<file path="config.mk">
export PLATFORM = ihp-sg13g2
export DESIGN_NAME = ahb_matrix_decoder_param
export DESIGN_NICKNAME = d
export VERILOG_FILES = /design/src/rtl/ahb_matrix_decoder_param.sv
export SDC_FILE = /design/constraint.sdc
export NUM_CORES = 1
export LEC_CHECK = 0
export BUFFER_PORTS_ARGS = -buffer_cell sg13g2_buf_4
export CORE_MARGIN = 22
export CORE_UTILIZATION = 37
export CTS_BUF_LIST = sg13g2_buf_4
export DETAILED_ROUTE_END_ITERATION = 12
export HOLD_SLACK_MARGIN = 0.03
export PLACE_DENSITY = 0.9
export RECOVER_POWER = 50
export SYNTH_ARGS = -nofsm -noshare
export SYNTH_HDL_FRONTEND = slang
export SYNTH_SLANG_ARGS = --single-unit
</file>
<file path="constraint.sdc">
create_clock -name HCLK -period 1.4 [get_ports HCLK]
set_input_delay 0.28 -clock HCLK [delete_from_list [all_inputs] [get_ports HCLK]]
set_output_delay 0.28 -clock HCLK [all_outputs]
set_load 0.03 [all_outputs]
</file>
<file path="src/rtl/ahb_matrix_decoder_param.sv">
`default_nettype none
// ============================================================================
//  Module      : ahb_matrix_decoder_param
//  Description : Input-side decoder of an AHB bus matrix. Decodes the address
//                phase of one input port onto one of NUM_PORTS output stages
//                or onto an internal ERROR default slave. It registers the
//                data-phase port select and returns the selected stage's
//                response to the input stage. A sticky register captures the
//                address of the first decode error.
//
//  Ports       : HCLK / HRESET      clock, asynchronous active-high reset
//                HREADYS, sel_dec,  address phase from the input stage
//                decode_addr_dec,
//                trans_dec, remap
//                *_dec_vec inputs   per-output-stage active/response/data
//                sel_dec_vec        one-hot HSEL to the output stages
//                active_dec         active flag of the selected stage
//                HREADYOUTS, HRESPS,
//                HRDATAS, HRUSERS   data-phase response to the input stage
//                err_valid/err_addr sticky decode-error capture
//                err_clr            clears err_valid
//
//  Revision    : 1.0 - initial release
// ============================================================================
module ahb_matrix_decoder_param #(
   parameter int                        NUM_PORTS   = 4,
   parameter int                        PW          = 3,
   parameter logic [NUM_PORTS*22-1:0]   REGION_BASE = {NUM_PORTS{22'h0}},
   parameter logic [NUM_PORTS*22-1:0]   REGION_LAST = {NUM_PORTS{22'h0}},
   parameter int                        REMAP_PORT  = 1,
   parameter int                        DW          = 32
) (
   input  logic                      HCLK,
   input  logic                      HRESET,
   input  logic                      HREADYS,
   input  logic                      sel_dec,
   input  logic [21:0]               decode_addr_dec,
   input  logic [1:0]                trans_dec,
   input  logic                      remap,
   input  logic [NUM_PORTS-1:0]      active_dec_vec,
   input  logic [NUM_PORTS-1:0]      readyout_dec_vec,
   input  logic [2*NUM_PORTS-1:0]    resp_dec_vec,
   input  logic [DW*NUM_PORTS-1:0]   rdata_dec_vec,
   input  logic [DW*NUM_PORTS-1:0]   ruser_dec_vec,
   output logic [NUM_PORTS-1:0]      sel_dec_vec,
   output logic                      active_dec,
   output logic                      HREADYOUTS,
   output logic [1:0]                HRESPS,
   output logic [DW-1:0]             HRDATAS,
   output logic [DW-1:0]             HRUSERS,
   output logic                      err_valid,
   output logic [21:0]               err_addr,
   input  logic                      err_clr
);

   localparam logic [PW-1:0] c_def_port   = PW'(NUM_PORTS);
   localparam logic [PW-1:0] c_remap_port = PW'(REMAP_PORT);
   localparam logic [1:0]    c_trans_idle = 2'b00;
   localparam logic [1:0]    c_resp_okay  = 2'b00;
   localparam logic [1:0]    c_resp_error = 2'b01;

   typedef enum logic [1:0] {
      S_IDLE = 2'd0,
      S_ERR1 = 2'd1,
      S_ERR2 = 2'd2
   } dflt_state_t;

   dflt_state_t          r_state;
   dflt_state_t          w_state_nxt;
   logic [PW-1:0]        r_data_port;
   logic                 r_err_valid;
   logic [21:0]          r_err_addr;

   logic [NUM_PORTS-1:0] w_hit;
   logic [PW-1:0]        w_addr_port;
   logic                 w_dflt_xfer;
   logic                 w_err_event;

   // ------------------------------------------------------------------------
   // Region hit flags; an empty region (last < base) can never satisfy both
   // unsigned compares.
   // ------------------------------------------------------------------------
   always_comb begin
      w_hit = '0;
      for (int i = 0; i < NUM_PORTS; i++) begin
         w_hit[i] = (decode_addr_dec >= REGION_BASE[i*22 +: 22]) &&
                    (decode_addr_dec <= REGION_LAST[i*22 +: 22]);
      end
   end

   // ------------------------------------------------------------------------
   // Address-phase port code. IDLE keeps the current data-phase port so the
   // selected stage does not toggle between bursts. The priority loop runs
   // downwards so the lowest overlapping region wins.
   // ------------------------------------------------------------------------
   always_comb begin
      w_addr_port = c_def_port;
      if (trans_dec == c_trans_idle) begin
         w_addr_port = r_data_port;
      end else if (remap && w_hit[0]) begin
         w_addr_port = c_remap_port;
      end else begin
         for (int i = NUM_PORTS - 1; i >= 0; i--) begin
            if (w_hit[i]) begin
               w_addr_port = PW'(i);
            end
         end
      end
   end

   // Select and active flag; codes without a real port drive no select.
   always_comb begin
      sel_dec_vec = '0;
      active_dec  = 1'b1;
      for (int i = 0; i < NUM_PORTS; i++) begin
         if (w_addr_port == PW'(i)) begin
            sel_dec_vec[i] = sel_dec;
            active_dec     = active_dec_vec[i];
         end
      end
   end

   // ------------------------------------------------------------------------
   // Data-phase port register
   // ------------------------------------------------------------------------
   always_ff @(posedge HCLK or posedge HRESET) begin
      if (HRESET) begin
         r_data_port <= '0;
      end else if (HREADYS) begin
         r_data_port <= w_addr_port;
      end
   end

   // ------------------------------------------------------------------------
   // Data-phase response mux; the default slave supplies the fallback values.
   // ------------------------------------------------------------------------
   always_comb begin
      HREADYOUTS = (r_state != S_ERR1);
      HRESPS     = (r_state == S_IDLE) ? c_resp_okay : c_resp_error;
      HRDATAS    = '0;
      HRUSERS    = '0;
      for (int i = 0; i < NUM_PORTS; i++) begin
         if (r_data_port == PW'(i)) begin
            HREADYOUTS = readyout_dec_vec[i];
            HRESPS     = resp_dec_vec[2*i +: 2];
            HRDATAS    = rdata_dec_vec[DW*i +: DW];
            HRUSERS    = ruser_dec_vec[DW*i +: DW];
         end
      end
   end

   // ------------------------------------------------------------------------
   // Default slave: two-cycle ERROR response to NONSEQ/SEQ transfers.
   // ------------------------------------------------------------------------
   assign w_dflt_xfer = sel_dec & HREADYS & trans_dec[1] & (w_addr_port == c_def_port);

   always_ff @(posedge HCLK or posedge HRESET) begin
      if (HRESET) begin
         r_state <= S_IDLE;
      end else begin
         r_state <= w_state_nxt;
      end
   end

   always_comb begin
      w_state_nxt = r_state;
      case (r_state)
         S_IDLE:  w_state_nxt = w_dflt_xfer ? S_ERR1 : S_IDLE;
         S_ERR1:  w_state_nxt = S_ERR2;
         S_ERR2:  w_state_nxt = w_dflt_xfer ? S_ERR1 : S_IDLE;
         default: w_state_nxt = S_IDLE;
      endcase
   end

   // An error event is any entry into ERR1 (from IDLE or ERR2).
   assign w_err_event = w_dflt_xfer && (r_state != S_ERR1);

   // ------------------------------------------------------------------------
   // Sticky error capture; a coinciding clear and new error keeps the new one.
   // ------------------------------------------------------------------------
   always_ff @(posedge HCLK or posedge HRESET) begin
      if (HRESET) begin
         r_err_valid <= 1'b0;
         r_err_addr  <= '0;
      end else if (w_err_event && (!r_err_valid || err_clr)) begin
         r_err_valid <= 1'b1;
         r_err_addr  <= decode_addr_dec;
      end else if (err_clr) begin
         r_err_valid <= 1'b0;
      end
   end

   assign err_valid = r_err_valid;
   assign err_addr  = r_err_addr;

endmodule
`default_nettype wire

</file>
Word-level counts from Yosys, hierarchy flattened. Cells that the tools add are included.

Bitwise gates (word level): 3. Equal/unequal tests: 10. Reductions and logical operators: 11. Magnitude comparators: 1. Multiplexer cells: 32.

Operators with widths (number): $mux W32 (8); $le A22 B1 Y1 const B (1); $mux W1 (16); $eq A3 B2 Y1 const B (4); $mux W3 (3); $mux W2 (4); $eq A3 B1 Y1 const B (2); $logic_not A3 Y1 (2); $logic_not A2 Y1 (2); $pmux W2 S2 (1); $and A1 B1 Y1 (3); $eq A3 B3 Y1 const B (1); $logic_and A1 B1 Y1 (3); $eq A2 B1 Y1 const B (1); $eq A2 B2 Y1 const B (1); $ne A2 B1 Y1 const B (1); $reduce_bool A2 Y1 (1); $reduce_or A2 Y1 (1); $logic_not A1 Y1 (1); $logic_or A1 B1 Y1 (1).

Register bits: 28. Logic and storage cells: 61. Output and inout port bits: 95. Input bits: 302.

Depth between registers and ports, before layout. Gate-level depths: netlist (run 1).

Word-level depth: 9. Mapped depth: 8. Gate-level depth less buffers: 5.

Worst setup path after synthesis (run 1). No wires, ideal clock.

Kind: input to output. From: input port decode_addr_dec[14]. To: output port sel_dec_vec[0]. Cell stages on the path: 5. Required time: 1.120 ns. Data arrival time: 1.046 ns. Setup slack: 0.074 ns. Path buffers: 1. Cell sequence: nor4_1 -> and4_1 -> buf_2 -> nand2_1 -> o21ai_1.

Word-level cells in the longest chain between the ends: 6. Elaborated cells between the ends (all ways): 7. Those cells by class: order compare: 1; mux: 4; reduce/logical: 2.

Ends and longest elaborated chain: start, declared (line 37) `input logic [21:0] decode_addr_dec,`; $le A22 B1 Y1 (*) (line 87) `(decode_addr_dec <= REGION_LAST[i*22 +: 22]);`; $mux W3 / $logic_and A1 B1 Y1 (equally long branches) (line 104, 100); $mux W3 (*) (line 100) `end else if (remap && w_hit[0]) begin`; $mux W3 (*) (line 98) `if (trans_dec == c_trans_idle) begin`; $logic_not A3 Y1 (*) (line 116) `if (w_addr_port == PW'(i)) begin`; $mux W1 (*) (line 116); end, declared (line 45) `output logic [NUM_PORTS-1:0] sel_dec_vec,`.

Mark *: on every way between the ends. The rest lies on a longest branch, timed or not.

Worst setup path in the final report (run 1).
From: register r_data_port[0]. To: output port HRUSERS[26].

Word-level cells in the longest chain between the ends: 5. Elaborated cells between the ends (all ways): 8. Those cells by class: eq/ne: 3; mux: 4; reduce/logical: 1.

Ends and longest elaborated chain: start, declared (line 70) `logic [PW-1:0] r_data_port;`; start signal, assigned (line 130) `r_data_port <= w_addr_port;`; $logic_not A3 Y1 (line 143) `if (r_data_port == PW'(i)) begin`; $mux W32 (3 in a row) (line 143); $mux W32 (*) (line 143); end, declared (line 50) `output logic [DW-1:0] HRUSERS,`.

Marked as above.

==> metrics.yaml, run 1 <==
dr_wl_metal3_um: 14080
synth_area_um2: 5276
critical_path_arrival_ns: 1.20
fin_crit_sh_pct: 105.4
r2r_setup_slack_ns: 0.35
drv_fanout: 0
antenna_found_initial: 0
cts_inserted_buffers: 5
finalCriticalPeriod_ns: 1.475
critical-path-top-delay-family: "buffers and inverters"
drtPass1Iterations: 5
h-tree-depth: 2
status: "finished, violations left"
syn_to_final_growth_pct: 137.4
max_freq_mhz: 677.9
synth_comb_area_leader: "multiplexers"
fin_ws_ns: -0.07522
worst-r2r-cell-count: 5
drtIter0Drc: 462
synth_compound_area_share_pct: 19.49
syn_avg_cell_area_um2: 16.23
path_buf_inv: 5
core_area_um2: 13950
grt_max_degree: 9
port_buffers: 396
fin_area_um2: 12530
drc_errors: 0
drive_gt1_share_pct: 63.65
cp-endpoint: "HRUSERS[26]"
wl_metal2_um: 18360
die_w_um: 163.4
fin_skew_ns: 0.003962
tightest_slew_ns: 0.2816
max-slew-margin-rel_pct: 88.77
holdWs_ns: 0.2534
pre_cts_ws_ns: -0.07260
timing.rr.end: "err_addr[4]$_DFFE_PP0P_"
ys_ff_latch: 28
grt_pass1_wl_um: 41970
cts_buffer_depth: 2
clk_latency_ns: 0.20
antenna_left: 0
p_leak_nw: 290.3
yosysWarnings: 1
tap_cells: 0
via_per_inst: 6.604
r2r-start: "r_state[1]$_DFF_PP0_"
syn-num-nets: 627
crit_slowest_cell: "dfrbpq_2"
crit_chain: "inv_2, nor3_2, buf_2, buf_8, buf_2, a22oi_1, nand2_1, buf_4"
root_buffer: "buf_4"
crit_path_max_fanout: 6
crit_path_start: "r_data_port[0]$_DFFE_PP0P_"
synthSimpleGateAreaFrac_pct: 18.48
ir_drop_v: 0.007899
dp_cells: 751
start_util_pct: 37.83
dpl_cell_area_um2: 11250
cts.sinks: 28
num_rows: 31
path_class: "flip-flop to output port"
power_density_nw_per_um2: 208.5
grt_pass1_vias: 4800
ys_seq_area_share_pct: 26.01
routed_wl_um: 35250
final-setup-viol-count: 20
synth_mux_area_share_pct: 27.84
wl_metal4_um: 2744
cp.depth: 8
vias: 5105
slowest_delay_ns: 0.22
hold_viol: 0
dieArea_um2: 26700
cts_hold_buf: 0
cts_tree: "built"
crit_path_end_kind: "output port"
grt_overflow: 0
path_common_cell: "buf_2"
routedWlPerCell_um: 45.60
fin_cells: 773
io_pins: 397
cts.reportedPaths.clkPinSlew_ns: 0.05
synth_cell_types: 30
synth_xor_xnor_area_share_pct: 0
finalMaxSlewViolations: 0
post-dp-hpwl_um: 27520
nNetsFinal: 1077
antenna_cells: 0
routabilityCongestion: 0.6726
cap_violations: 0
fin_total_pwr_mw: 2.612
syn-instance-count: 325
die_h_um: 163.4
startpoint_type: "flip-flop"
hold_class: "input pin to flip-flop"
violations: "negative setup slack"
cp_data_required_time_ns: 1.12
grtUsageTotal_pct: 14.88
rsz0062_at_grt: "true"
cells by family (layout without fill, tap and decap cells):
kind of cell,after synthesis,in the layout
multiplexers,51,51
AO/OA/AOI/OAI,95,95
buffers and inverters,41,489
flip-flops,28,28
AND/OR/NAND/NOR,110,110
power breakdown:
group          total, mW  internal (mW)  switching, mW
Combinational       1.01          0.641          0.368
Clock              0.298          0.132          0.166
Sequential          1.30           1.25         0.0562
placed cells by master (no fill, tap or decap):
cell type  instances
or3_1              1
nor4_2             1
or4_1              1
nor3_2             3
mux2_2             2
and4_1             1
a221oi_1           2
nor4_1             4
nand2b_1           3
or2_1              2
and2_2             6
a22oi_1           80
nand2_1           27
a21o_1             2
buf_1             29
a21oi_2            1
and4_2             1
buf_2             12
and2_1            26
nand3_1            3
and3_1             1
buf_4            372
buf_16             9
inv_2              1
dfrbpq_1          25
nor2b_1            2
mux4_1            27
nor3_1             3
buf_8             60
nand2_2           20
nand3b_1           2
nor2_1             2
dfrbpq_2           3
o21ai_1           10
inv_1              6
mux2_1            22
nor2b_2            1
routing by layer:
| metal | vias up | part of all wire (%) | global-route usage, % |
|---|---|---|---|
| Metal5 | - | 0.18 | 0 |
| Metal4 | 9 | 7.8 | 1.122 |
| Metal3 | 336 | 40 | 21.91 |
| Metal2 | 2547 | 52 | 38.63 |
| Metal1 | 2213 | - | - |
cell type report:
class | instances | area [um2]
Clock buffer | 5 | 72.58
Fill cell | 383 | 1421
Inverter | 7 | 39.92
Multi-Input combinational cell | 256 | 3569
Sequential cell | 28 | 1377
Timing Repair Buffer | 477 | 7470
timing repair:
item,CTS,global route
setup endpoints to repair,70,67
setup buffers,6,12
cloned,0,0
pin swaps,4,47
resized for setup,46,106
Yosys cell counts:
master / instances / area share (%)
nor3_2: 3 / 0.93
nand2b_1: 3 / 0.52
mux2_2: 2 / 0.76
or2_1: 2 / 0.34
mux4_1: 27 / 20
nor4_1: 5 / 1.0
and4_1: 2 / 0.55
or4_1: 1 / 0.28
buf_2: 14 / 2.4
mux2_1: 22 / 7.6
a21oi_2: 1 / 0.28
nor2_1: 2 / 0.28
buf_4: 1 / 0.28
or3_1: 1 / 0.24
dfrbpq_1: 28 / 26
nor3_1: 3 / 0.52
nor2b_2: 1 / 0.24
nor2b_1: 2 / 0.34
inv_1: 7 / 0.72
a21o_1: 2 / 0.48
buf_8: 7 / 3.1
a22oi_1: 80 / 16
nand2_1: 47 / 6.5
a221oi_1: 2 / 0.55
nand3_1: 3 / 0.52
nand3b_1: 2 / 0.48
o21ai_1: 10 / 1.7
and3_1: 1 / 0.24
buf_1: 12 / 1.7
and2_1: 32 / 5.5
sequential cells by signal, indices dropped and copies added, names as in the netlist:
register and flops:
err_addr 22, r_state 2, r_data_port 3, err_valid 1
through the flow:
step / utilization (%) / TNS (ns)
after CTS: 83.06 / -0.2820
after global routing: 89.82 / -2.906
final: 89.82 / -0.4784
after global placement: 80.68 / -0.003759
after floorplan: - / 0
after detailed placement: 80.68 / -0.3550
tightest hold or removal path: cells and delay by family:
| kind | cells | cell delay [ns] |
|---|---|---|
| compound gates | 1 | 0.05 |
| buf+inv | 1 | 0.06 |
| simple gates | 1 | 0.03 |
worst min-delay path by stage:
stage,end,cells after the start,from
2_1_floorplan,r_state[0]$_DFF_PP0_,1,r_state[0]$_DFF_PP0_
3_3_place_gp,r_state[0]$_DFF_PP0_,1,r_state[0]$_DFF_PP0_
3_5_place_dp,r_state[0]$_DFF_PP0_,1,r_state[0]$_DFF_PP0_
4_1_cts,err_addr[10]$_DFFE_PP0P_,3,decode_addr_dec[10]
5_1_grt,r_data_port[2]$_DFFE_PP0P_,2,HREADYS
6_report,err_addr[3]$_DFFE_PP0P_,3,decode_addr_dec[3]
Note: power is estimated with default switching activity, not from simulation.
==> run 2: changes to the inputs <==
--- a/config.mk
+++ b/config.mk
@@ -6,12 +6,14 @@
 export NUM_CORES = 1
 export LEC_CHECK = 0
 export BUFFER_PORTS_ARGS = -buffer_cell sg13g2_buf_4
+export CELL_PAD_IN_SITES_DETAIL_PLACEMENT = 2
+export CELL_PAD_IN_SITES_GLOBAL_PLACEMENT = 2
 export CORE_MARGIN = 22
-export CORE_UTILIZATION = 37
+export CORE_UTILIZATION = 18
 export CTS_BUF_LIST = sg13g2_buf_4
 export DETAILED_ROUTE_END_ITERATION = 12
 export HOLD_SLACK_MARGIN = 0.03
-export PLACE_DENSITY = 0.9
+export PLACE_DENSITY = 0.87
 export RECOVER_POWER = 50
 export SYNTH_ARGS = -nofsm -noshare
 export SYNTH_HDL_FRONTEND = slang
==> metrics.yaml, run 2 (synthesis results as in run 1) <==
status: "finished, violations left"
violations: "negative setup slack"
critical_path_arrival_ns: 1.15
dpl_cell_area_um2: 11450
drtIter0Drc: 293
dr_wl_metal3_um: 14910
fin_ws_ns: -0.03456
routed_wl_um: 37330
grt_pass1_wl_um: 48640
final_common_cell: "buf_4"
finalCriticalPeriod_ns: 1.435
hold_class: "input pin to flip-flop"
startpoint_type: "flip-flop"
grtUsageTotal_pct: 9.965
rsz0062_at_grt: "true"
max-slew-margin-rel_pct: 89.50
cts.reportedPaths.clkPinSlew_ns: 0.05
mostFrequentLayoutCells: "buf_4 (350), a22oi_1 (80), buf_1 (66)"
cts.sinks: 28
p_comb_share_pct: 37.4
root_buffer: "buf_4"
drive_gt1_share_pct: 61.60
io_pins: 397
cts_hold_buf: 0
drc_errors: 0
antenna_found_initial: 0
drtPass1Iterations: 4
p_leak_nw: 1173
cts_inserted_buffers: 5
dieArea_um2: 46320
syn_to_final_growth_pct: 141.0
h-tree-depth: 2
die_h_um: 215.2
start_util_pct: 18.15
fin_area_um2: 12720
switching_share_pct: 22.95
cts_buffer_depth: 2
p_switching_mw: 0.5865
die_w_um: 215.2
nNetsFinal: 1093
seqPwrFrac_pct: 50.9
cap_violations: 0
grt_pass1_vias: 5200
largest_reg_flops: 22
wl_metal4_um: 830
vias: 4613
grt_max_degree: 9
antenna_cells: 0
cts_tree: "built"
intPower_mw: 1.968
finalMaxSlewViolations: 0
antenna_left: 0
path_class: "flip-flop to output port"
hold_viol: 0
routedWlPerCell_um: 47.32
fin_skew_ns: 0.002609
post-dp-hpwl_um: 31860
power_density_nw_per_um2: 201.0
via_per_inst: 5.847
routabilityCongestion: 0.6802
fin_crit_sh_pct: 102.5
clk_latency_ns: 0.20
num_rows: 45
crit_path_end_kind: "output port"
cp_data_required_time_ns: 1.12
crit_path_max_fanout: 8
port_buffers: 396
wl_metal2_um: 21600
drv_fanout: 0
clkPwrFrac_pct: 11.8
grt_overflow: 0
ir_drop_v: 0.005499
final-setup-viol-count: 16
max_freq_mhz: 697.1
tap_cells: 0
core_area_um2: 29070
fin_total_pwr_mw: 2.556
tightest_slew_ns: 0.2633
==> run 2: changes by cell type in the layout (fill, tap and decap cells not counted), moves of 3 or more <==
cell | before | now
and2_1 | 26 | 29
and2_2 | 6 | 3
buf_1 | 29 | 66
buf_16 | 9 | 13
buf_2 | 12 | 8
buf_4 | 372 | 350
nand2_1 | 27 | 10
nand2_2 | 20 | 37
==> run 2: metrics by stage <==
stage          hold slack (ns)  utilization (%)  setup WS (ns)   TNS, ns  instances
2_1_floorplan           0.2507                -        0.07406         0        325
3_3_place_gp            0.2634            39.39       -0.09346   -0.5501        767
3_5_place_dp            0.2733            39.39        -0.1170    -1.317        767
4_1_cts                 0.2459            41.60       -0.01859  -0.05430        778
5_1_grt                 0.2526            43.75        -0.1142    -3.833        789
6_report                0.2451            43.75       -0.03456   -0.2421        789
==> run 2: layout make-up <==
type,instances,area (um2)
Clock buffer,5,72.58
Fill cell,1880,16350
Inverter,7,43.55
Multi-Input combinational cell,256,3645
Sequential cell,28,1377
Timing Repair Buffer,493,7579
==> run 2: worst max-delay path, cell delays in order, from the launching register on <==
cell and delay, ns:
dfrbpq_2 0.20, nor2b_2 0.09, and2_2 0.12, buf_16 0.10, buf_16 0.08, a22oi_1 0.15
nand2_2 0.11, buf_8 0.11
==> run 2: power groups by stage <==
stage	clock network [mW]	logic [mW]	registers (mW)
2_1_floorplan	0	0.155	1.43
3_3_place_gp	0	0.976	1.31
3_5_place_dp	0	1.01	1.32
4_1_cts	0.304	1.02	1.31
5_1_grt	0.336	1.01	1.31
6_report	0.301	0.955	1.30
==> run 2: path summary, 6_finish.rpt <==
| kind | startpoint | to | slack [ns] | depth (start not counted) |
|---|---|---|---|---|
| worst min register to register | r_state[0]$_DFF_PP0_ | r_state[0]$_DFF_PP0_ | 0.31 | 1 |
| worst max-delay path | r_data_port[1]$_DFFE_PP0P_ | HRUSERS[17] | -0.03 | 7 |
| min in group asynchronous | HRESET | err_addr[21]$_DFFE_PP0P_ | 0.57 | 2 |
| worst max register to register | r_state[1]$_DFF_PP0_ | err_addr[15]$_DFFE_PP0P_ | 0.31 | 5 |
| worst min-delay path | decode_addr_dec[3] | err_addr[3]$_DFFE_PP0P_ | 0.25 | 3 |
| max in group asynchronous | HRESET | err_addr[6]$_DFFE_PP0P_ | 0.51 | 3 |
==> run 2: timing repair <==
action | CTS | global route
resized for setup | 85 | 77
setup buffers | 8 | 12
setup endpoints to repair | 67 | 67
cloned | 0 | 0
pin swaps | 21 | 60
hold endpoints to repair | 0 | 0
==> run 2: routing by layer <==
metal | global-route usage, % | vias up | share of wire (%)
Metal5 | 0 | - | 0
Metal2 | 26.46 | 2304 | 58
Metal3 | 14.38 | 66 | 40
Metal4 | 0.4973 | 0 | 2.2
Metal1 | - | 2243 | -
